--- config.mk ---
export PLATFORM = ihp-sg13g2
export DESIGN_NAME = usb3_rx_descram_align_flat
export DESIGN_NICKNAME = d
export VERILOG_FILES = /design/src/rtl/usb3_rx_descram_align_if.sv /design/src/rtl/usb3_rx_descram_align.sv /design/src/flat_wrapper.sv
export SDC_FILE = /design/constraint.sdc
export NUM_CORES = 1
export LEC_CHECK = 0
export ABC_AREA = 1
export ABC_CLOCK_PERIOD_IN_PS = 2300
export BUFFER_PORTS_ARGS = -buffer_cell sg13g2_buf_4
export CAP_MARGIN = 15
export CORE_MARGIN = 17
export CORE_UTILIZATION = 68
export CTS_BUF_LIST = sg13g2_buf_4
export DETAILED_ROUTE_END_ITERATION = 10
export PLACE_DENSITY = 0.95
export SKIP_CTS_REPAIR_TIMING = 1
export SLEW_MARGIN = 20
export SYNTH_ARGS = -nofsm -noshare
export SYNTH_HDL_FRONTEND = slang
export SYNTH_SLANG_ARGS = --single-unit
--- constraint.sdc ---
create_clock -name local_clk -period 2.3 [get_ports local_clk]
set_input_delay 0.345 -clock local_clk [delete_from_list [all_inputs] [get_ports local_clk]]
set_output_delay 0.345 -clock local_clk [all_outputs]
set_load 0.05 [all_outputs]
--- src/rtl/usb3_rx_descram_align_if.sv ---
// Symbol bus between the PIPE RX side and the link-layer framer side of
// usb3_rx_descram_align: raw input lanes in, descrambled packed lanes out.
interface usb3_rx_descram_align_if #(
  parameter int NSYM = 4
) ();
  logic              in_valid;
  logic [8*NSYM-1:0] in_data;
  logic [NSYM-1:0]   in_datak;
  logic              out_valid;
  logic [8*NSYM-1:0] out_data;
  logic [NSYM-1:0]   out_datak;

  // Upstream PIPE receiver view.
  modport master (
    output in_valid, in_data, in_datak,
    input  out_valid, out_data, out_datak
  );

  // Conditioner view.
  modport slave (
    input  in_valid, in_data, in_datak,
    output out_valid, out_data, out_datak
  );
endinterface

--- src/rtl/usb3_rx_descram_align.sv ---
// USB 3.0 RX symbol conditioner: SKP removal, re-packing, per-symbol descrambling.
// Optional macro USB3_RX_SKP_STATS_EN adds a saturating SKP removal counter.
module usb3_rx_descram_align #(
  parameter int          NSYM      = 4,
  parameter int          ACC_SYM   = 2 * NSYM,
  parameter logic [7:0]  SKP_SYM   = 8'h3C,
  parameter logic [7:0]  COM_SYM   = 8'hBC,
  parameter logic [15:0] LFSR_SEED = 16'hFFFF
) (
  input  logic                   local_clk,
  input  logic                   reset_n,
  input  logic                   enable,
  usb3_rx_descram_align_if.slave bus,
  output logic                   err_overflow,
  output logic                   err_skp_split
`ifdef USB3_RX_SKP_STATS_EN
  ,
  input  logic                   skp_count_clr,
  output logic [15:0]            skp_count
`endif
);

  localparam int CNT_W   = $clog2(NSYM + 1);
  localparam int DEPTH_W = $clog2(ACC_SYM + 1);
  localparam int SUM_W   = $clog2(ACC_SYM + NSYM + 1);

  typedef struct packed {
    logic       k;
    logic [7:0] d;
  } sym_t;

  // ---------------------------------------------------------------
  // Stage 1: SKP detection and compaction toward lane 0
  // ---------------------------------------------------------------
  sym_t [NSYM-1:0]  in_sym;
  logic [NSYM-1:0]  skp;
  logic [NSYM-1:0]  keep;
  logic [CNT_W-1:0] rank [NSYM];
  logic [CNT_W-1:0] cmp_cnt;
  logic [CNT_W-1:0] skp_starts;
  logic             skp_prev;
  sym_t [NSYM-1:0]  cmp_sym;

  sym_t [NSYM-1:0]  s1_sym;
  logic [CNT_W-1:0] s1_cnt;

  always_comb begin
    for (int i = 0; i < NSYM; i++) begin
      in_sym[i] = {bus.in_datak[i], bus.in_data[8*i +: 8]};
      skp[i]    = bus.in_valid && bus.in_datak[i] && (bus.in_data[8*i +: 8] == SKP_SYM);
    end
  end

  // NOTE: every combinational output gets a default before the loop, so no
  // path leaves a variable unassigned and no latch is inferred.
  always_comb begin
    keep       = bus.in_valid ? ~skp : '0;
    cmp_cnt    = '0;
    skp_starts = '0;
    skp_prev   = 1'b0;
    for (int i = 0; i < NSYM; i++) begin
      rank[i] = cmp_cnt;
      if (keep[i]) cmp_cnt = cmp_cnt + CNT_W'(1);
      if (skp[i] && !skp_prev) skp_starts = skp_starts + CNT_W'(1);
      skp_prev = skp[i];
    end
  end

  // Output lane j takes the kept input lane with exactly j kept lanes below it.
  always_comb begin
    cmp_sym = '0;
    for (int j = 0; j < NSYM; j++) begin
      for (int i = 0; i < NSYM; i++) begin
        if (keep[i] && (rank[i] == CNT_W'(j))) cmp_sym[j] = in_sym[i];
      end
    end
  end

  // NOTE: sequential state uses non-blocking assignments so every register
  // samples pre-edge values; blocking is reserved for always_comb temporaries.
  always_ff @(posedge local_clk) begin
    if (!reset_n) begin
      s1_sym        <= '0;
      s1_cnt        <= '0;
      err_skp_split <= 1'b0;
    end else begin
      s1_sym <= cmp_sym;
      s1_cnt <= cmp_cnt;
      if (skp_starts > CNT_W'(1)) err_skp_split <= 1'b1;
    end
  end

  // ---------------------------------------------------------------
  // Stage 2: accumulator (append, then pop a full word when available)
  // ---------------------------------------------------------------
  sym_t [ACC_SYM-1:0]      acc_mem;
  sym_t [ACC_SYM-1:0]      acc_nxt;
  logic [DEPTH_W-1:0]      acc_depth;
  logic [DEPTH_W-1:0]      depth_nxt;
  sym_t [ACC_SYM+NSYM-1:0] ext;
  logic [SUM_W-1:0]        total;
  logic [SUM_W-1:0]        remain;
  logic                    pop;
  logic                    ovf;

  sym_t [NSYM-1:0]         s2_sym;
  logic                    s2_valid;

  always_comb begin
    ext = '0;
    for (int j = 0; j < ACC_SYM; j++) begin
      if (SUM_W'(j) < SUM_W'(acc_depth)) ext[j] = acc_mem[j];
    end
    for (int m = 0; m < NSYM; m++) begin
      for (int j = 0; j < ACC_SYM + NSYM; j++) begin
        if ((SUM_W'(m) < SUM_W'(s1_cnt)) &&
            (SUM_W'(j) == SUM_W'(acc_depth) + SUM_W'(m))) ext[j] = s1_sym[m];
      end
    end
  end

  always_comb begin
    total     = SUM_W'(acc_depth) + SUM_W'(s1_cnt);
    pop       = (total >= SUM_W'(NSYM));
    remain    = pop ? (total - SUM_W'(NSYM)) : total;
    ovf       = (remain > SUM_W'(ACC_SYM));
    depth_nxt = ovf ? DEPTH_W'(ACC_SYM) : DEPTH_W'(remain);
    // Slots past ACC_SYM fall off the top: the newest symbols are the ones lost.
    for (int j = 0; j < ACC_SYM; j++) begin
      acc_nxt[j] = pop ? ext[j + NSYM] : ext[j];
    end
  end

  always_ff @(posedge local_clk) begin
    if (!reset_n) begin
      acc_depth    <= '0;
      s2_valid     <= 1'b0;
      s2_sym       <= '0;
      err_overflow <= 1'b0;
    end else begin
      acc_depth <= depth_nxt;
      s2_valid  <= pop;
      s2_sym    <= ext[NSYM-1:0];
      if (ovf) err_overflow <= 1'b1;
    end
  end

  // NOTE: the accumulator storage is deliberately not reset; slots at or above
  // acc_depth are never read, so clearing depth alone flushes stale symbols.
  always_ff @(posedge local_clk) begin
    acc_mem <= acc_nxt;
  end

  // ---------------------------------------------------------------
  // Stage 3: descrambler, x^16+x^5+x^4+x^3+1 Galois LFSR, 8 bits per symbol
  // ---------------------------------------------------------------
  logic [15:0]       lfsr;
  logic [15:0]       lfsr_cur;
  logic [15:0]       lfsr_adv;
  logic [7:0]        ks_byte;
  logic [8*NSYM-1:0] s3_data;
  logic [NSYM-1:0]   s3_k;

  // Returns {next_state, key_byte}; key bit 0 is the first bit on the wire.
  function automatic logic [23:0] lfsr_byte(input logic [15:0] s);
    logic [15:0] st;
    logic [7:0]  key;
    st = s;
    for (int b = 0; b < 8; b++) begin
      key[b] = st[15];
      st     = {st[14:0], 1'b0} ^ (st[15] ? 16'h0039 : 16'h0000);
    end
    return {st, key};
  endfunction

  always_comb begin
    lfsr_cur = lfsr;
    lfsr_adv = '0;
    ks_byte  = '0;
    s3_data  = '0;
    s3_k     = '0;
    for (int i = 0; i < NSYM; i++) begin
      {lfsr_adv, ks_byte} = lfsr_byte(lfsr_cur);
      s3_k[i] = s2_sym[i].k;
      if (s2_sym[i].k) begin
        // K symbols pass in clear but still consume keystream; COM re-seeds.
        s3_data[8*i +: 8] = s2_sym[i].d;
        lfsr_cur          = (s2_sym[i].d == COM_SYM) ? LFSR_SEED : lfsr_adv;
      end else begin
        s3_data[8*i +: 8] = enable ? (s2_sym[i].d ^ ks_byte) : s2_sym[i].d;
        lfsr_cur          = lfsr_adv;
      end
    end
  end

  always_ff @(posedge local_clk) begin
    if (!reset_n) begin
      lfsr          <= LFSR_SEED;
      bus.out_valid <= 1'b0;
      bus.out_data  <= '0;
      bus.out_datak <= '0;
    end else if (s2_valid) begin
      lfsr          <= lfsr_cur;
      bus.out_valid <= 1'b1;
      bus.out_data  <= s3_data;
      bus.out_datak <= s3_k;
    end else begin
      bus.out_valid <= 1'b0;
      bus.out_data  <= '0;
      bus.out_datak <= '0;
    end
  end

`ifdef USB3_RX_SKP_STATS_EN
  // ---------------------------------------------------------------
  // Optional SKP removal statistics (saturating)
  // ---------------------------------------------------------------
  logic [CNT_W-1:0] skp_cnt;
  logic [16:0]      skp_sum;

  always_comb begin
    skp_cnt = '0;
    for (int i = 0; i < NSYM; i++) begin
      if (skp[i]) skp_cnt = skp_cnt + CNT_W'(1);
    end
    skp_sum = {1'b0, skp_count} + 17'(skp_cnt);
  end

  always_ff @(posedge local_clk) begin
    if (!reset_n) begin
      skp_count <= '0;
    end else if (skp_count_clr) begin
      skp_count <= '0;
    end else begin
      skp_count <= skp_sum[16] ? 16'hFFFF : skp_sum[15:0];
    end
  end
`endif

endmodule

--- src/flat_wrapper.sv ---
// flat-port wrapper written by rule: the top's interface ports become plain ports
module usb3_rx_descram_align_flat 
#(
  parameter int          NSYM      = 4,
  parameter int          ACC_SYM   = 2 * NSYM,
  parameter logic [7:0]  SKP_SYM   = 8'h3C,
  parameter logic [7:0]  COM_SYM   = 8'hBC,
  parameter logic [15:0] LFSR_SEED = 16'hFFFF
)
  (local_clk, reset_n, enable, err_overflow, err_skp_split, bus_in_valid, bus_in_data, bus_in_datak, bus_out_valid, bus_out_data, bus_out_datak);
  usb3_rx_descram_align_if #(.NSYM(NSYM)) bus_i ();
  input  logic local_clk;
  input  logic reset_n;
  input  logic enable;
  output logic err_overflow;
  output logic err_skp_split;
  input wire logic [$bits(bus_i.in_valid)-1:0] bus_in_valid;
  input wire logic [$bits(bus_i.in_data)-1:0] bus_in_data;
  input wire logic [$bits(bus_i.in_datak)-1:0] bus_in_datak;
  output wire logic [$bits(bus_i.out_valid)-1:0] bus_out_valid;
  output wire logic [$bits(bus_i.out_data)-1:0] bus_out_data;
  output wire logic [$bits(bus_i.out_datak)-1:0] bus_out_datak;
  assign bus_i.in_valid = bus_in_valid;
  assign bus_i.in_data = bus_in_data;
  assign bus_i.in_datak = bus_in_datak;
  assign bus_out_valid = bus_i.out_valid;
  assign bus_out_data = bus_i.out_data;
  assign bus_out_datak = bus_i.out_datak;
  usb3_rx_descram_align #(.NSYM(NSYM), .ACC_SYM(ACC_SYM), .SKP_SYM(SKP_SYM), .COM_SYM(COM_SYM), .LFSR_SEED(LFSR_SEED)) u_core (.local_clk(local_clk), .reset_n(reset_n), .enable(enable), .bus(bus_i), .err_overflow(err_overflow), .err_skp_split(err_skp_split));
endmodule
---- Word-level counts from Yosys, hierarchy flattened ----
Index checks and enable logic that the tools add are counted.
storage, ports and cells
  register bits after elaboration ......... 207
  output and inout port bits .............. 39
  input port bits ......................... 40
operators by class
  multiplexer cells ....................... 137
  $lt $le $gt $ge ......................... 15
  eq/ne operators ......................... 61
  reductions and logical operators ........ 83
  add/subtract/negate cells ............... 11
  bitwise logic cells ..................... 38
operators with widths
  kind                 count
  $mux 9               77
  $xor 16x16->16       32
  $mux 6               32
  $mux 16              8
  $logic_and 1x1->1    71
  $eq 3x4->1 const A   16
  $eq 4x4->1 const A   16
  $mux 8               8
  $eq 2x4->1 const A   8
  $eq 8x6->1 const B   4
  $eq 8x8->1 const B   4
  $xor 8x8->8          4
  $mux 3               6
  $eq 1x4->1 const A   4
  $logic_not 4->1      4
  $lt 3x4->1 const A   4
  $add 3x1->3 const B  4
  $eq 3x2->1 const B   4
  $mux 4               3
  $logic_not 3->1      3
  $add 4x2->4 const B  2
  $lt 1x4->1 const A   2
  $lt 2x4->1 const A   2
  $eq 3x1->1 const B   2
  other kinds (17)     25

---- Logic depth before layout (Yosys ltp) ----
Gate-level depths: netlist of the first run.
  word-level depth ........................ 72
  gate-level depth with buffers ........... 19

---- Worst setup path before layout of the first run ----
No wires, ideal clock.
  path kind ............................... reg-to-reg
  start ................................... reg u_core.lfsr[13]
  end ..................................... reg u_core.lfsr[7]
  buffers on the path ..................... 1
  slack ................................... 0.743 ns
  stages on the path, launching flop included .. 15
  data required time ...................... 2.180 ns
  arrival ................................. 1.437 ns
  library setup time ...................... 0.120 ns
  cell sequence ........................... dfrbpq_1 > buf_16 > xnor2_1 > xor2_1 > nand2_2 > xor2_1 > xnor2_1 > nand2_2 > inv_4 > nand2_1 > nor2b_1 > nand2_1 > nand3_1 > nand2_1 > nand2_1
between the ends
  cells in the longest elaborated chain, start to end .. 43
  elaborated cells on any way between the ends .. 49
ends and longest elaborated chain
  item                                      line                                                        text
  start: declaration                        usb3_rx_descram_align.sv:157                                logic [15:0] lfsr;
  start signal: assignment                  usb3_rx_descram_align.sv:203                                lfsr <= lfsr_cur;
  $xor 16x16->16 * (2 in series)            usb3_rx_descram_align.sv:171                                st = {st[14:0], 1'b0} ^ (st[15] ? 16'h0039 : 16'h0000);
  $mux 6 *                                  usb3_rx_descram_align.sv:171
  $xor 16x16->16 * (6 in series)            usb3_rx_descram_align.sv:171
  $mux 16                                   usb3_rx_descram_align.sv:188                                lfsr_cur = (s2_sym[i].d == COM_SYM) ? LFSR_SEED : lfsr_adv;
  $mux 16 *                                 usb3_rx_descram_align.sv:185                                if (s2_sym[i].k) begin
  $xor 16x16->16 * (5 in series)            usb3_rx_descram_align.sv:171
  $mux 6 or $xor 16x16->16 (tied branches)  usb3_rx_descram_align.sv:171
  $xor 16x16->16 * (3 in series)            usb3_rx_descram_align.sv:171
  $mux 16 (on tied branches)                usb3_rx_descram_align.sv:188, usb3_rx_descram_align.sv:185
  $mux 16 *                                 usb3_rx_descram_align.sv:185
  $xor 16x16->16 * (8 in series)            usb3_rx_descram_align.sv:171
  $mux 16                                   usb3_rx_descram_align.sv:188
  $mux 16 *                                 usb3_rx_descram_align.sv:185
  $mux 6 or $xor 16x16->16 (tied branches)  usb3_rx_descram_align.sv:171
  $xor 16x16->16 * (8 in series)            usb3_rx_descram_align.sv:171
  $mux 16                                   usb3_rx_descram_align.sv:188
  $mux 16 *                                 usb3_rx_descram_align.sv:185
Every way passes the cells marked *; elsewhere a longest branch is shown, timed or not.
A chain may end at the register's enable or synchronous reset.

---- Worst setup path in the final report of the first run ----
  start ................................... reg u_core.s2_sym[3] (netlist name)
  end ..................................... reg u_core.lfsr[5]
between the ends
  cells in the longest elaborated chain, start to end .. 36
  elaborated cells on any way between the ends .. 48
ends and longest elaborated chain
  item                                      line                          text
  start: declaration                        usb3_rx_descram_align.sv:106  sym_t [NSYM-1:0] s2_sym;
  start signal: assignment                  usb3_rx_descram_align.sv:143  s2_sym <= ext[NSYM-1:0];
  $eq 8x8->1 *                              usb3_rx_descram_align.sv:188
  $mux 16 *                                 usb3_rx_descram_align.sv:188
  $mux 16 *                                 usb3_rx_descram_align.sv:185
  $mux 6 or $xor 16x16->16 (tied branches)  usb3_rx_descram_align.sv:171
  $xor 16x16->16 * (8 in series)            usb3_rx_descram_align.sv:171
  $mux 16                                   usb3_rx_descram_align.sv:188
  $mux 16 *                                 usb3_rx_descram_align.sv:185
  $xor 16x16->16 * (3 in series)            usb3_rx_descram_align.sv:171
  $mux 6 or $xor 16x16->16 (tied branches)  usb3_rx_descram_align.sv:171
  $xor 16x16->16 * (5 in series)            usb3_rx_descram_align.sv:171
  $mux 16                                   usb3_rx_descram_align.sv:188
  $mux 16 *                                 usb3_rx_descram_align.sv:185
  $xor 16x16->16 * (6 in series)            usb3_rx_descram_align.sv:171
  $mux 6 or $xor 16x16->16 (tied branches)  usb3_rx_descram_align.sv:171
  $xor 16x16->16 * (2 in series)            usb3_rx_descram_align.sv:171
  $mux 16                                   usb3_rx_descram_align.sv:188
  $mux 16 *                                 usb3_rx_descram_align.sv:185
Marked as above.

==> metrics.md, run 1 <==
| Metric | Value |
|---|---|
| Sum Neg Setup Slack | `0 ps` |
| Die ar. | `between 0.04 and 0.05 sq mm` |
| Internal power contribution | `between 7000 and 8000 uW` |
| Largest delay contributor family on the critical path | `simple AND/OR/NAND/NOR gates` |
| Routed via count | `between 10,000 and 15,000` |
| Number of clock sinks | `between 200 and 250` |
| CTS tree | `built` |
| Post-synthesis sequential area ratio | `a little over two fifths` |
| Average cell area after synthesis | `about 14 sq um` |
| TritonCTS Buffers | `between 40 and 50` |
| DIE HEIGHT | `~220 microns` |
| Final cell count without fillers | `around 2,200` |
| Data required, critical path | `2570 ps` |
| Sequential share of power | `about half` |
| Worst path bufs/invs | `1` |
| Final hold violations | `0` |
| Cell count after placement | `~2,100` |
| Core box area | `0.03467 sq mm` |
| Drt pass-1 iters | `10` |
| Maximum fanout along the worst path | `7` |
| Number of violations reported at the end of detailed-routing iteration 0 | `1,974` |
| Leakage | `around 0.61 uW` |
| Net switching power | `approximately 3400 uW` |
| Clock Tree Root | `sg13g2_buf_4` |
| Final critical-path required period | `a little over 2000 ps` |
| Max IR drop VDD | `approximately 12 mV` |
| Largest net degree at the start of global routing | `9` |
| Count of endpoints failing setup in the final report | `0` |
| Drc violations | `0` |
| Most used flip-flop cell after synthesis | `sg13g2_dfrbpq_1` |
| Wire length per cell after detailed routing | `a little under 30 microns` |
| Boundary Pins | `79` |
| First-pass GRT wire length | `95,100 microns` |
| Share of total power in combinational logic | `about 34%` |
| Register bit count reported by yosys | `207` |
| Antenna violations before repair | `0` |
| Nets | `about 2,200` |
| Status | `finished, final reports clean` |
| Total number of tap cells | `0` |
| Number of antenna cells inserted | `0` |
| Top cell by count, worst path | `sg13g2_nand3_1` |
| Max-fanout violation count | `0` |
| Post-detailed-route count of antenna-violating nets | `0` |
| Global router's overall resource usage | `16.78%` |
| Number of global-route vias before repair | `13,570` |
| Max-slew headroom at the worst pin | `a little over four fifths` |
| Setup repair after global routing missed its margin | `false` |
| Yosys synthesis warning count | `1` |
| Min-delay worst type | `in -> reg` |
| Total of max-cap violations | `0` |
| Reg clk slew, reported paths | `about 50 ps` |
| Post-DP HPWL | `approximately 50,000 microns` |
| Post-Syn Area | `0.02395 sq mm` |
| H-tree depth reported by CTS | `3` |
| Sum of overflow across all layers after global routing | `0` |
| Critical Path AT | `2330 ps` |
| Total count of max-transition violations in the final report | `0` |
| Count of different cell masters after synthesis | `35` |
| Layout area overhead | `14.78%` |
| Starting Density | `69.07%` |
| Overall routed net length | `63,090 microns` |
| Vias/cell | `roughly 6.9` |
| Synthesized netlist cell count | `~1,800` |
| Number of filler instances in the final layout | `1,462` |
| Period utilisation layout | `89.91%` |
| Critical-path top delay cell | `sg13g2_nand3_1` |
| Type of destination of the critical path | `flip-flop` |
| Maximum single-stage delay on the critical path | `approximately 270 ps` |
| Post-route clock skew | `roughly 26 ps` |
| Fraction of final layout cells sized beyond drive strength 1 | `around 8.5%` |
| Share of total power in the clock network | `between 10% and 20%` |
| Pwr per Cell Area | `about 380 mW/mm^2` |
| Switch share | `32.16%` |
| Clk buf depth | `3` |
| Worst Tran Pin Value | `about 380 ps` |
| Startpoint type of the worst setup path | `flip-flop` |
| Width of the die | `between 200 and 250 microns` |
| Clock insertion delay at the later pin of the skew report | `~400 ps` |
| Cell-by-cell listing of the critical path | `nand2_1, nor2_1, nand3_1, buf_1, nand2b_1, nor2_1, nand2b_1, nand2_2, nand3_1, nand3_1, nand3_1, nand3_1, nand2_1, nand2_1` |
| Standard-cell row count | `49` |
| Number of buffer cells added on primary ports | `78` |
| Peak Freq | `just under 500 MHz` |
| Startpoint-to-endpoint class of the critical path | `reg -> reg` |
| Final weighted congestion in routability-driven placement | `between 0.6 and 0.7` |
==> flip-flops by register name (all words and copies together), names as in the netlist <==
name / cells
u_core.err_skp_split: 1
u_core.s1_cnt: 3
u_core.bus.out_datak: 4
u_core.bus.out_data: 32
u_core.acc_depth: 4
u_core.s1_sym: 36
u_core.acc_mem: 72
u_core.bus.out_valid: 1
u_core.lfsr: 16
u_core.s2_valid: 1
u_core.err_overflow: 1
u_core.s2_sym: 36
==> through the flow <==
stage	instance area, sq um	setup WS [ps]	hold WS (ps)	util, %	power [uW]
floorplan	25440	742.6	261.7	-	7801
global placement	26650	439.2	276.3	76.86	8486
detailed placement	26650	331.6	274.6	76.86	8664
CTS	27490	318.9	126.3	79.28	10320
global route	27490	85.58	100.1	79.28	10880
finish	27490	232.1	143.6	79.28	10470
==> metal layers <==
| metal | global-route usage [%] | wire length (microns) | vias up |
|---|---|---|---|
| Metal3 | 23.76 | 24700 | 1565 |
| Metal5 | 0.3136 | 1274 | - |
| Metal1 | - | - | 6680 |
| Metal2 | 41.05 | 25470 | 6378 |
| Metal4 | 4.269 | 11640 | 171 |
==> Yosys cell counts, types with 2 or more instances <==
| cell | n | area (sq um) |
|---|---|---|
| sg13g2_a21o_1 | 12 | 152.4 |
| sg13g2_buf_8 | 4 | 94.35 |
| sg13g2_and2_1 | 29 | 263.1 |
| sg13g2_buf_1 | 66 | 479.0 |
| sg13g2_o21ai_1 | 130 | 1179 |
| sg13g2_a221oi_1 | 44 | 638.7 |
| sg13g2_nand3b_1 | 4 | 50.80 |
| sg13g2_inv_1 | 144 | 783.8 |
| sg13g2_buf_2 | 32 | 290.3 |
| sg13g2_buf_4 | 7 | 101.6 |
| sg13g2_nand2b_1 | 23 | 208.7 |
| sg13g2_nor2b_1 | 14 | 127.0 |
| sg13g2_nand2_2 | 17 | 185.1 |
| sg13g2_a22oi_1 | 108 | 1172 |
| sg13g2_xor2_1 | 32 | 464.5 |
| sg13g2_a21oi_1 | 128 | 1161 |
| sg13g2_nand2b_2 | 2 | 29.03 |
| sg13g2_inv_2 | 7 | 50.80 |
| sg13g2_nor3_1 | 38 | 344.7 |
| sg13g2_and3_1 | 12 | 152.4 |
| sg13g2_dfrbpq_1 | 207 | 10140 |
| sg13g2_nor2_2 | 16 | 174.2 |
| sg13g2_nor4_1 | 11 | 119.8 |
| sg13g2_xnor2_1 | 42 | 609.6 |
| sg13g2_nand3_1 | 84 | 762.0 |
| sg13g2_inv_4 | 2 | 21.77 |
| sg13g2_nand2_1 | 339 | 2460 |
| sg13g2_nor2_1 | 188 | 1364 |
| sg13g2_nand4_1 | 22 | 239.5 |
==> worst reg2reg max path: cells and delay by family (launching register included) <==
family | cells | stage delay [ps]
AND/OR/NAND/NOR | 13 | 1520
flip-flops | 1 | 210
buffers and inverters | 1 | 220
==> layout make-up <==
type / count / area (sq um) / area share, %
multi-input combinational: 1299 / 11930 / 43.41
tie: 207 / 1502 / 5.465
timing repair buffer: 224 / 2217 / 8.066
clock inverter: 20 / 127.0 / 0.4620
inverter: 153 / 856.4 / 3.116
clock buffer: 49 / 711.2 / 2.587
sequential: 207 / 10140 / 36.89
==> logic make-up after synthesis <==
group,synth area share [%]
AND/OR/NAND/NOR,27.23
XOR/XNOR,4.486
multiplexers,0.07578
AO/OA/AOI/OAI,18.03
buffers and inverters,7.797
other,0.03031
flip-flops,42.35
==> power by group through the flow <==
| stage | logic, uW | clock network [uW] | registers [uW] |
|---|---|---|---|
| floorplan | 2560 | 0 | 5240 |
| global placement | 3190 | 0 | 5300 |
| detailed placement | 3360 | 0 | 5300 |
| CTS | 3390 | 1690 | 5240 |
| global route | 3790 | 1840 | 5250 |
| finish | 3540 | 1690 | 5240 |
==> placed cells by master (no fill, tap or decap), types with 108 or more instances in the layout <==
cell type,instances
sg13g2_o21ai_1,130
sg13g2_dfrbpq_1,207
sg13g2_nand2_1,339
sg13g2_a22oi_1,108
sg13g2_inv_1,158
sg13g2_tiehi,207
sg13g2_buf_1,143
sg13g2_buf_4,128
sg13g2_nor2_1,188
sg13g2_a21oi_1,128
==> final timing paths <==
path,from,endpoint,slack [ps],cells past startpoint
max,u_core.s2_sym[3],u_core.lfsr[5],230,14
min,bus_in_data[28],u_core.s1_sym[31],140,2
max reg2reg,u_core.s2_sym[3],u_core.lfsr[5],230,14
min reg2reg,u_core.s2_sym[16],u_core.bus.out_data[15],290,1
Note: power is estimated with default switching activity, not from simulation.
==> run 2: changes to the inputs <==
--- a/config.mk
+++ b/config.mk
@@ -10,8 +10,8 @@
 export BUFFER_PORTS_ARGS = -buffer_cell sg13g2_buf_4
 export CAP_MARGIN = 15
 export CORE_MARGIN = 17
-export CORE_UTILIZATION = 68
-export CTS_BUF_LIST = sg13g2_buf_4
+export CORE_UTILIZATION = 67
+export CTS_BUF_LIST = sg13g2_buf_4 sg13g2_buf_8 sg13g2_buf_16
 export DETAILED_ROUTE_END_ITERATION = 10
 export PLACE_DENSITY = 0.95
 export SKIP_CTS_REPAIR_TIMING = 1
==> run 2 against run 1 <==
  * Flip-flop and latch count unchanged
  * Critical path depth fell by 3
  * First-iteration DRC count is 8.3% lower
  * Combinational power fell by 3%
  * Core utilization up 0.82 points
  * Non-clock buffer count fell by 5
  * Clock skew is 6.9 ps lower
  * Critical endpoint is now u_core.acc_mem[9]
  * Largest cell class unchanged
  * Largest power group unchanged
==> metrics.md, run 2 (synthesis gave the netlist of run 1 again) <==
| Metric | Value |
|---|---|
| Origin of the worst setup path | `u_core.acc_depth[1] (was u_core.s2_sym[3])` |
| Post-route clock skew | `19.37 ps (was 26.26 ps)` |
| Startpoint-to-endpoint class of the critical path | `reg -> reg (unchanged)` |
| Max IR drop VDD | `15.00 mV (was 11.53 mV)` |
| Cell count after placement | `2,085 (was 2,090)` |
| Final hold violations | `0 (unchanged)` |
| Post-DP HPWL | `49,320 microns (was 49,860 microns)` |
| Standard-cell row count | `49 (unchanged)` |
| Critical-path top delay cell | `sg13g2_nand2_1 (was sg13g2_nand3_1)` |
| Maximum fanout along the worst path | `8 (was 7)` |
| Antenna violations before repair | `0 (unchanged)` |
| Share of total power in combinational logic | `29.5% (was 33.8%)` |
| Worst hold slack | `209.2 ps (was 143.6 ps)` |
| Sum Neg Setup Slack | `0 ps (unchanged)` |
| FF+latch area | `0.01014 sq mm (unchanged)` |
| Sum of overflow across all layers after global routing | `0 (unchanged)` |
| Width of the die | `223.1 microns (was 221.7 microns)` |
| Vias/cell | `6.986 (was 6.852)` |
| Number of global-route vias before repair | `13,510 (was 13,570)` |
| Total of max-cap violations | `0 (unchanged)` |
| Worst Tran Pin Value | `410.7 ps (was 384.3 ps)` |
| Max reg flops | `72 (unchanged)` |
| Reg-to-reg startpoint | `u_core.acc_depth[1] (was u_core.s2_sym[3])` |
| First-pass GRT wire length | `96,770 microns (was 95,100 microns)` |
| Final critical-path setup slack | `203.3 ps (was 232.1 ps)` |
| Peak Freq | `476.9 MHz (was 483.6 MHz)` |
| Most used cells in the layout excluding fill and tap cells | `339 x sg13g2_nand2_1, 207 x sg13g2_dfrbpq_1, 207 x sg13g2_tiehi (unchanged)` |
| Die ar. | `0.04976 sq mm (was 0.04914 sq mm)` |
| Drt pass-1 iters | `6 (was 10)` |
| Internal power contribution | `8222 uW (was 7105 uW)` |
| Share of total power in the clock network | `25.3% (was 16.2%)` |
| Count of endpoints failing setup in the final report | `0 (unchanged)` |
| Layout area overhead | `16.86% (was 14.78%)` |
| Final weighted congestion in routability-driven placement | `0.6614 (was 0.6768)` |
| Reg-to-reg setup timing slack | `200 ps (was 230 ps)` |
| Net switching power | `3432 uW (was 3368 uW)` |
| Type of destination of the critical path | `flip-flop (unchanged)` |
| Depth of the most critical reg-to-reg path | `11 (was 14)` |
| Number of cells on the critical path | `11 (was 14)` |
| Critical register-to-register path endpoint | `u_core.acc_mem[9] (was u_core.lfsr[5])` |
| TritonCTS Buffers | `31 (was 44)` |
| Maximum single-stage delay on the critical path | `300 ps (was 270 ps)` |
| Number of filler instances in the final layout | `1,400 (was 1,462)` |
| Startpoint type of the worst setup path | `flip-flop (unchanged)` |
| Most common cell after layout, fill and taps aside | `sg13g2_nand2_1 (unchanged)` |
| Largest delay contributor family on the critical path | `buffers and inverters (was simple AND/OR/NAND/NOR gates)` |
| Cell-by-cell listing of the critical path | `xor2_1, nand2_1, o21ai_1, o21ai_1, xnor2_1, nand2_1, inv_2, buf_2, buf_2, nand2_1, o21ai_1 (was nand2_1, nor2_1, nand3_1, buf_1, nand2b_1, nor2_1, nand2b_1, nand2_2, nand3_1, nand3_1, nand3_1, nand3_1, nand2_1, nand2_1)` |
| Routed via count | `14,800 (was 14,790)` |
| Wire length per cell after detailed routing | `30.45 microns (was 29.22 microns)` |
| Global router's overall resource usage | `16.89% (was 16.78%)` |
| Boundary Pins | `79 (unchanged)` |
| Number of violations reported at the end of detailed-routing iteration 0 | `1,810 (was 1,974)` |
| Period utilisation layout | `91.16% (was 89.91%)` |
| Total area of multi-input combinational cells | `0.01193 sq mm (unchanged)` |
| Dpl ws | `290.3 ps (was 331.6 ps)` |
| Clock insertion delay at the later pin of the skew report | `320 ps (was 400 ps)` |
| Nets | `2,158 (was 2,176)` |
| Starting Density | `68.54% (was 69.07%)` |
| Number of clock sinks | `207 (unchanged)` |
| DIE HEIGHT | `223.1 microns (was 221.7 microns)` |
| Reg clk slew, reported paths | `30 ps (was 50 ps)` |
| Fraction of final layout cells sized beyond drive strength 1 | `7.551% (was 8.476%)` |
| Core box area | `0.03494 sq mm (was 0.03467 sq mm)` |
| Critical Path AT | `2270 ps (was 2330 ps)` |
| Drc violations | `0 (unchanged)` |
| Worst path bufs/invs | `3 (was 1)` |
| CTS tree | `built (unchanged)` |
| Number of buffer cells added on primary ports | `78 (unchanged)` |
| Total number of tap cells | `0 (unchanged)` |
| H-tree depth reported by CTS | `2 (was 3)` |
| Post-detailed-route count of antenna-violating nets | `0 (unchanged)` |
| Max-fanout violation count | `0 (unchanged)` |
| Register bank with the most flops | `u_core.acc_mem (unchanged)` |
| End point of the critical path | `u_core.acc_mem[9] (was u_core.lfsr[5])` |
| Final cell count without fillers | `2,119 (was 2,159)` |
| Data required, critical path | `2480 ps (was 2570 ps)` |
| Status | `finished, final reports clean (unchanged)` |
| Max-slew headroom at the worst pin | `83.62% (was 84.67%)` |
| Pwr per Cell Area | `416.5 mW/mm^2 (was 381.0 mW/mm^2)` |
| Biggest registers after layout | `u_core.acc_mem x72, u_core.s1_sym x36, u_core.s2_sym x36 (unchanged)` |
| Switch share | `29.44% (was 32.16%)` |
| Final critical-path required period | `2097 ps (was 2068 ps)` |
| Min-delay worst type | `in -> reg (unchanged)` |
| Clock Tree Root | `sg13g2_buf_8 (was sg13g2_buf_4)` |
| Sequential share of power | `45.2% (was 50.1%)` |
| Largest net degree at the start of global routing | `9 (unchanged)` |
| Overall routed net length | `64,520 microns (was 63,090 microns)` |
| Setup repair after global routing missed its margin | `false (unchanged)` |
| Leakage | `0.6279 uW (was 0.6056 uW)` |
| Clk buf depth | `3 (unchanged)` |
| Total count of max-transition violations in the final report | `0 (unchanged)` |
| Number of antenna cells inserted | `0 (unchanged)` |
[run 2: worst min-delay path by stage]
stage,to,slack (ps),from,cells after the start
final,u_core.s1_sym[30],210,bus_in_data[27],2
after global routing,u_core.s1_sym[30],190,bus_in_data[27],2
after floorplan,u_core.bus.out_data[12],260,u_core.s2_sym[13],1
after CTS,u_core.s1_sym[30],200,bus_in_data[27],2
after detailed placement,u_core.bus.out_data[12],280,u_core.s2_sym[13],1
after global placement,u_core.bus.out_data[27],270,u_core.s2_sym[30],1
[run 2: power groups by stage]
stage / Clock [uW] / Combinational [uW] / Sequential (uW)
floorplan: 0 / 2560 / 5240
global placement: 0 / 3150 / 5300
detailed placement: 0 / 3270 / 5310
CTS: 2950 / 3310 / 5270
global route: 3080 / 3690 / 5280
finish: 2950 / 3440 / 5270
[run 2: worst reg2reg max path, stage delays in order (launching register included)]
cell and delay, ps:
sg13g2_dfrbpq_1 260, sg13g2_xor2_1 200, sg13g2_nand2_1 80, sg13g2_o21ai_1 80, sg13g2_o21ai_1 100, sg13g2_xnor2_1 270
sg13g2_nand2_1 300, sg13g2_inv_2 190, sg13g2_buf_2 180, sg13g2_buf_2 160, sg13g2_nand2_1 90, sg13g2_o21ai_1 60
[run 2: per-stage QoR]
| step | utilization [%] | total power (uW) | instance area [sq um] |
|---|---|---|---|
| detailed placement | 76.11 | 8572 | 26590 |
| floorplan | - | 7801 | 25440 |
| global route | 80.10 | 12050 | 27990 |
| finish | 80.10 | 11650 | 27990 |
| CTS | 80.10 | 11530 | 27990 |
| global placement | 76.11 | 8451 | 26590 |
[run 2: per-layer routing]
metal	vias up	wire (microns)	global-route usage [%]
Metal5	-	908	0.02125
Metal4	155	11770	5.360
Metal3	1568	25230	23.57
Metal1	6626	-	-
Metal2	6455	26600	41.03
[run 2: layout make-up]
type | count | share of cell area, %
multi-input combinational | 1299 | 42.64
sequential | 207 | 36.24
timing repair buffer | 219 | 7.715
tie | 207 | 5.368
clock buffer | 33 | 4.960
inverter | 153 | 3.060
clock inverter | 1 | 0.01945
==> run 3: changes to the inputs <==
--- a/config.mk
+++ b/config.mk
@@ -7,13 +7,13 @@
 export LEC_CHECK = 0
 export ABC_AREA = 1
 export ABC_CLOCK_PERIOD_IN_PS = 2300
-export BUFFER_PORTS_ARGS = -buffer_cell sg13g2_buf_4
+export BUFFER_PORTS_ARGS = -buffer_cell sg13g2_buf_2
 export CAP_MARGIN = 15
 export CORE_MARGIN = 17
 export CORE_UTILIZATION = 67
 export CTS_BUF_LIST = sg13g2_buf_4 sg13g2_buf_8 sg13g2_buf_16
 export DETAILED_ROUTE_END_ITERATION = 10
-export PLACE_DENSITY = 0.95
+export PLACE_DENSITY = 0.92
 export SKIP_CTS_REPAIR_TIMING = 1
 export SLEW_MARGIN = 20
 export SYNTH_ARGS = -nofsm -noshare
==> run 3 against run 2 <==
  * Count of clock-buffer cells in the layout did not move
  * Critical path depth rose by 4
  * First-iteration DRC count rose by 0.50%
  * Combinational power barely moved
  * Final area fell by 1.5%
  * Register-to-register slack got worse by 20 ps
  * Cell count did not move
  * Via count fell by 0.80%
  * Wire length rose by 0.64%
  * Sequential share of layout area rose by 0.55 points
  * Clock power barely moved
  * Critical endpoint is now u_core.lfsr[7]
  * Largest cell class unchanged
==> metrics.md, run 3 (synthesis gave the netlist of run 1 again) <==
| Metric | Value |
|---|---|
| Type of destination of the critical path | `flip-flop (unchanged)` |
| Fraction of final layout cells sized beyond drive strength 1 | `7.645% (was 7.551%)` |
| Maximum single-stage delay on the critical path | `300 ps (about the same)` |
| Top cell by count, worst path | `sg13g2_nand2_1` |
| Most common cell after layout, fill and taps aside | `sg13g2_nand2_1 (unchanged)` |
| Depth of the most critical reg-to-reg path | `15 (was 11)` |
| Clock Tree Root | `sg13g2_buf_8 (unchanged)` |
| Sum Neg Setup Slack | `0 ps (unchanged)` |
| Clk buf depth | `3 (unchanged)` |
| Max reg flops | `72 (unchanged)` |
| Maximum fanout along the worst path | `7 (was 8)` |
| Nets | `2,158 (unchanged)` |
| Max-slew headroom at the worst pin | `84.45% (was 83.62%)` |
| Period utilisation layout | `92.09% (was 91.16%)` |
| Total number of tap cells | `0 (unchanged)` |
| Die ar. | `0.04976 sq mm (unchanged)` |
| Min-delay worst type | `in -> reg (unchanged)` |
| Final weighted congestion in routability-driven placement | `0.6586 (was 0.6614)` |
| Peak Freq | `472.1 MHz (was 476.9 MHz)` |
| Cell-by-cell listing of the critical path | `nand2_1, nor2_1, nand3_1, buf_1, nand2_1, xor2_1, xnor2_1, nand2_2, inv_4, nand2_1, nor2b_1, nand2_1, nand3_1, nand2_1, nand2_1 (was xor2_1, nand2_1, o21ai_1, o21ai_1, xnor2_1, nand2_1, inv_2, buf_2, buf_2, nand2_1, o21ai_1)` |
| Final hold violations | `0 (unchanged)` |
| Final critical-path required period | `2118 ps (was 2097 ps)` |
| Worst Tran Pin Value | `389.9 ps (was 410.7 ps)` |
| Largest net degree at the start of global routing | `9 (unchanged)` |
| Reg-to-reg startpoint | `u_core.s2_sym[5] (was u_core.acc_depth[1])` |
| Sum of overflow across all layers after global routing | `0 (unchanged)` |
| Startpoint-to-endpoint class of the critical path | `reg -> reg (unchanged)` |
| Origin of the worst setup path | `u_core.s2_sym[5] (was u_core.acc_depth[1])` |
| DIE HEIGHT | `223.1 microns (unchanged)` |
| Core box area | `0.03494 sq mm (unchanged)` |
| Drc violations | `0 (unchanged)` |
| Biggest registers after layout | `u_core.acc_mem x72, u_core.s1_sym x36, u_core.s2_sym x36 (unchanged)` |
| Leakage | `0.6348 uW (was 0.6279 uW)` |
| Max-fanout violation count | `0 (unchanged)` |
| Drt pass-1 iters | `6 (unchanged)` |
| Number of buffer cells added on primary ports | `78 (unchanged)` |
| Clock insertion delay at the later pin of the skew report | `310 ps (was 320 ps)` |
| Setup repair after global routing missed its margin | `false (unchanged)` |
| Count of endpoints failing setup in the final report | `0 (unchanged)` |
| Critical-path top delay cell | `sg13g2_nand3_1 (was sg13g2_nand2_1)` |
| H-tree depth reported by CTS | `2 (unchanged)` |
| Number of violations reported at the end of detailed-routing iteration 0 | `1,819 (was 1,810)` |
| Register bank with the most flops | `u_core.acc_mem (unchanged)` |
| Number of clock sinks | `207 (unchanged)` |
| Data required, critical path | `2490 ps (was 2480 ps)` |
| Most used cells in the layout excluding fill and tap cells | `339 x sg13g2_nand2_1, 207 x sg13g2_dfrbpq_1, 207 x sg13g2_tiehi (unchanged)` |
| Layout area overhead | `15.10% (was 16.86%)` |
| Global router's overall resource usage | `17.12% (was 16.89%)` |
| Startpoint type of the worst setup path | `flip-flop (unchanged)` |
| Total count of max-transition violations in the final report | `0 (unchanged)` |
| TritonCTS Buffers | `31 (unchanged)` |
| Post-route clock skew | `12.70 ps (was 19.37 ps)` |
| Status | `finished, final reports clean (unchanged)` |
| Pwr per Cell Area | `423.9 mW/mm^2 (was 416.5 mW/mm^2)` |
| Number of antenna cells inserted | `0 (unchanged)` |
| Post-detailed-route count of antenna-violating nets | `0 (unchanged)` |
| HP Start | `bus_in_data[30] (was bus_in_data[27])` |
| Total area of multi-input combinational cells | `0.01193 sq mm (unchanged)` |
| Worst hold slack | `229.1 ps (was 209.2 ps)` |
| Width of the die | `223.1 microns (unchanged)` |
| Reg clk slew, reported paths | `30 ps (about the same)` |
| Critical Path AT | `2300 ps (was 2270 ps)` |
| Total of max-cap violations | `0 (unchanged)` |
| Vias/cell | `6.930 (was 6.986)` |
| Overall routed net length | `64,930 microns (was 64,520 microns)` |
| Starting Density | `68.54% (unchanged)` |
| First-pass GRT wire length | `97,020 microns (was 96,770 microns)` |
| Post-DP HPWL | `49,500 microns (was 49,320 microns)` |
| Routed via count | `14,690 (was 14,800)` |
| Cells on Worst Hold Path | `3 (was 2)` |
| Boundary Pins | `79 (unchanged)` |
| FF+latch area | `0.01014 sq mm (unchanged)` |
| Max IR drop VDD | `16.76 mV (was 15.00 mV)` |
| Number of global-route vias before repair | `13,450 (was 13,510)` |
| CTS tree | `built (unchanged)` |
| Wire length per cell after detailed routing | `30.64 microns (was 30.45 microns)` |
| Antenna violations before repair | `0 (unchanged)` |
| Number of filler instances in the final layout | `1,441 (was 1,400)` |
| Standard-cell row count | `49 (unchanged)` |
## run 3: cell types whose count changed in the layout (fill, tap and decap cells not counted)
cell,change
sg13g2_buf_1,-2
sg13g2_buf_2,+80
sg13g2_buf_4,-78
## run 3: power by group
part | internal [uW] | switching [uW]
Sequential | 5130 | 145
Combinational | 1150 | 2300
Clock | 1920 | 1040
## run 3: path summary, 6_finish.rpt
kind                                                end  slack (ps)
worst min-delay path                  u_core.s1_sym[15]         230
worst max-delay path                     u_core.lfsr[7]         180
worst max register to register           u_core.lfsr[7]         180
worst min register to register  u_core.bus.out_data[12]         290
## run 3: critical path, delay by kind of cell, from the launching register on
| kind | cells | cell delay (ps) |
|---|---|---|
| buffers and inverters | 2 | 290 |
| XOR/XNOR | 2 | 360 |
| flip-flops | 1 | 200 |
| AND/OR/NAND/NOR | 11 | 1150 |
## run 3: routing by layer
layer   part of all wire, %  routed length [microns]  track usage, %  vias to the layer above
Metal5                  1.7                     1074          0.1133                        -
Metal4                   18                    11990           4.847                      156
Metal3                   39                    25470           24.56                     1522
Metal2                   41                    26400           41.20                     6384
Metal1                    -                        -               -                     6623
## run 3: area by class of cell
type	instances	area share, %
multi-input combinational	1299	43.29
sequential	207	36.79
timing repair buffer	219	6.306
clock inverter	1	0.01975
clock buffer	33	5.036
tie	207	5.450
inverter	153	3.107
## run 3: metrics by stage
stage	std cells	worst slack [ps]	instance area, sq um	total power (uW)	utilization, %
after floorplan	1976	742.6	25440	7801	-
after global placement	2085	478.8	26170	8450	74.90
after detailed placement	2085	325.3	26170	8579	74.90
after CTS	2119	250.0	27560	11570	78.89
after global routing	2119	92.72	27560	12100	78.89
final	2119	182.0	27560	11680	78.89
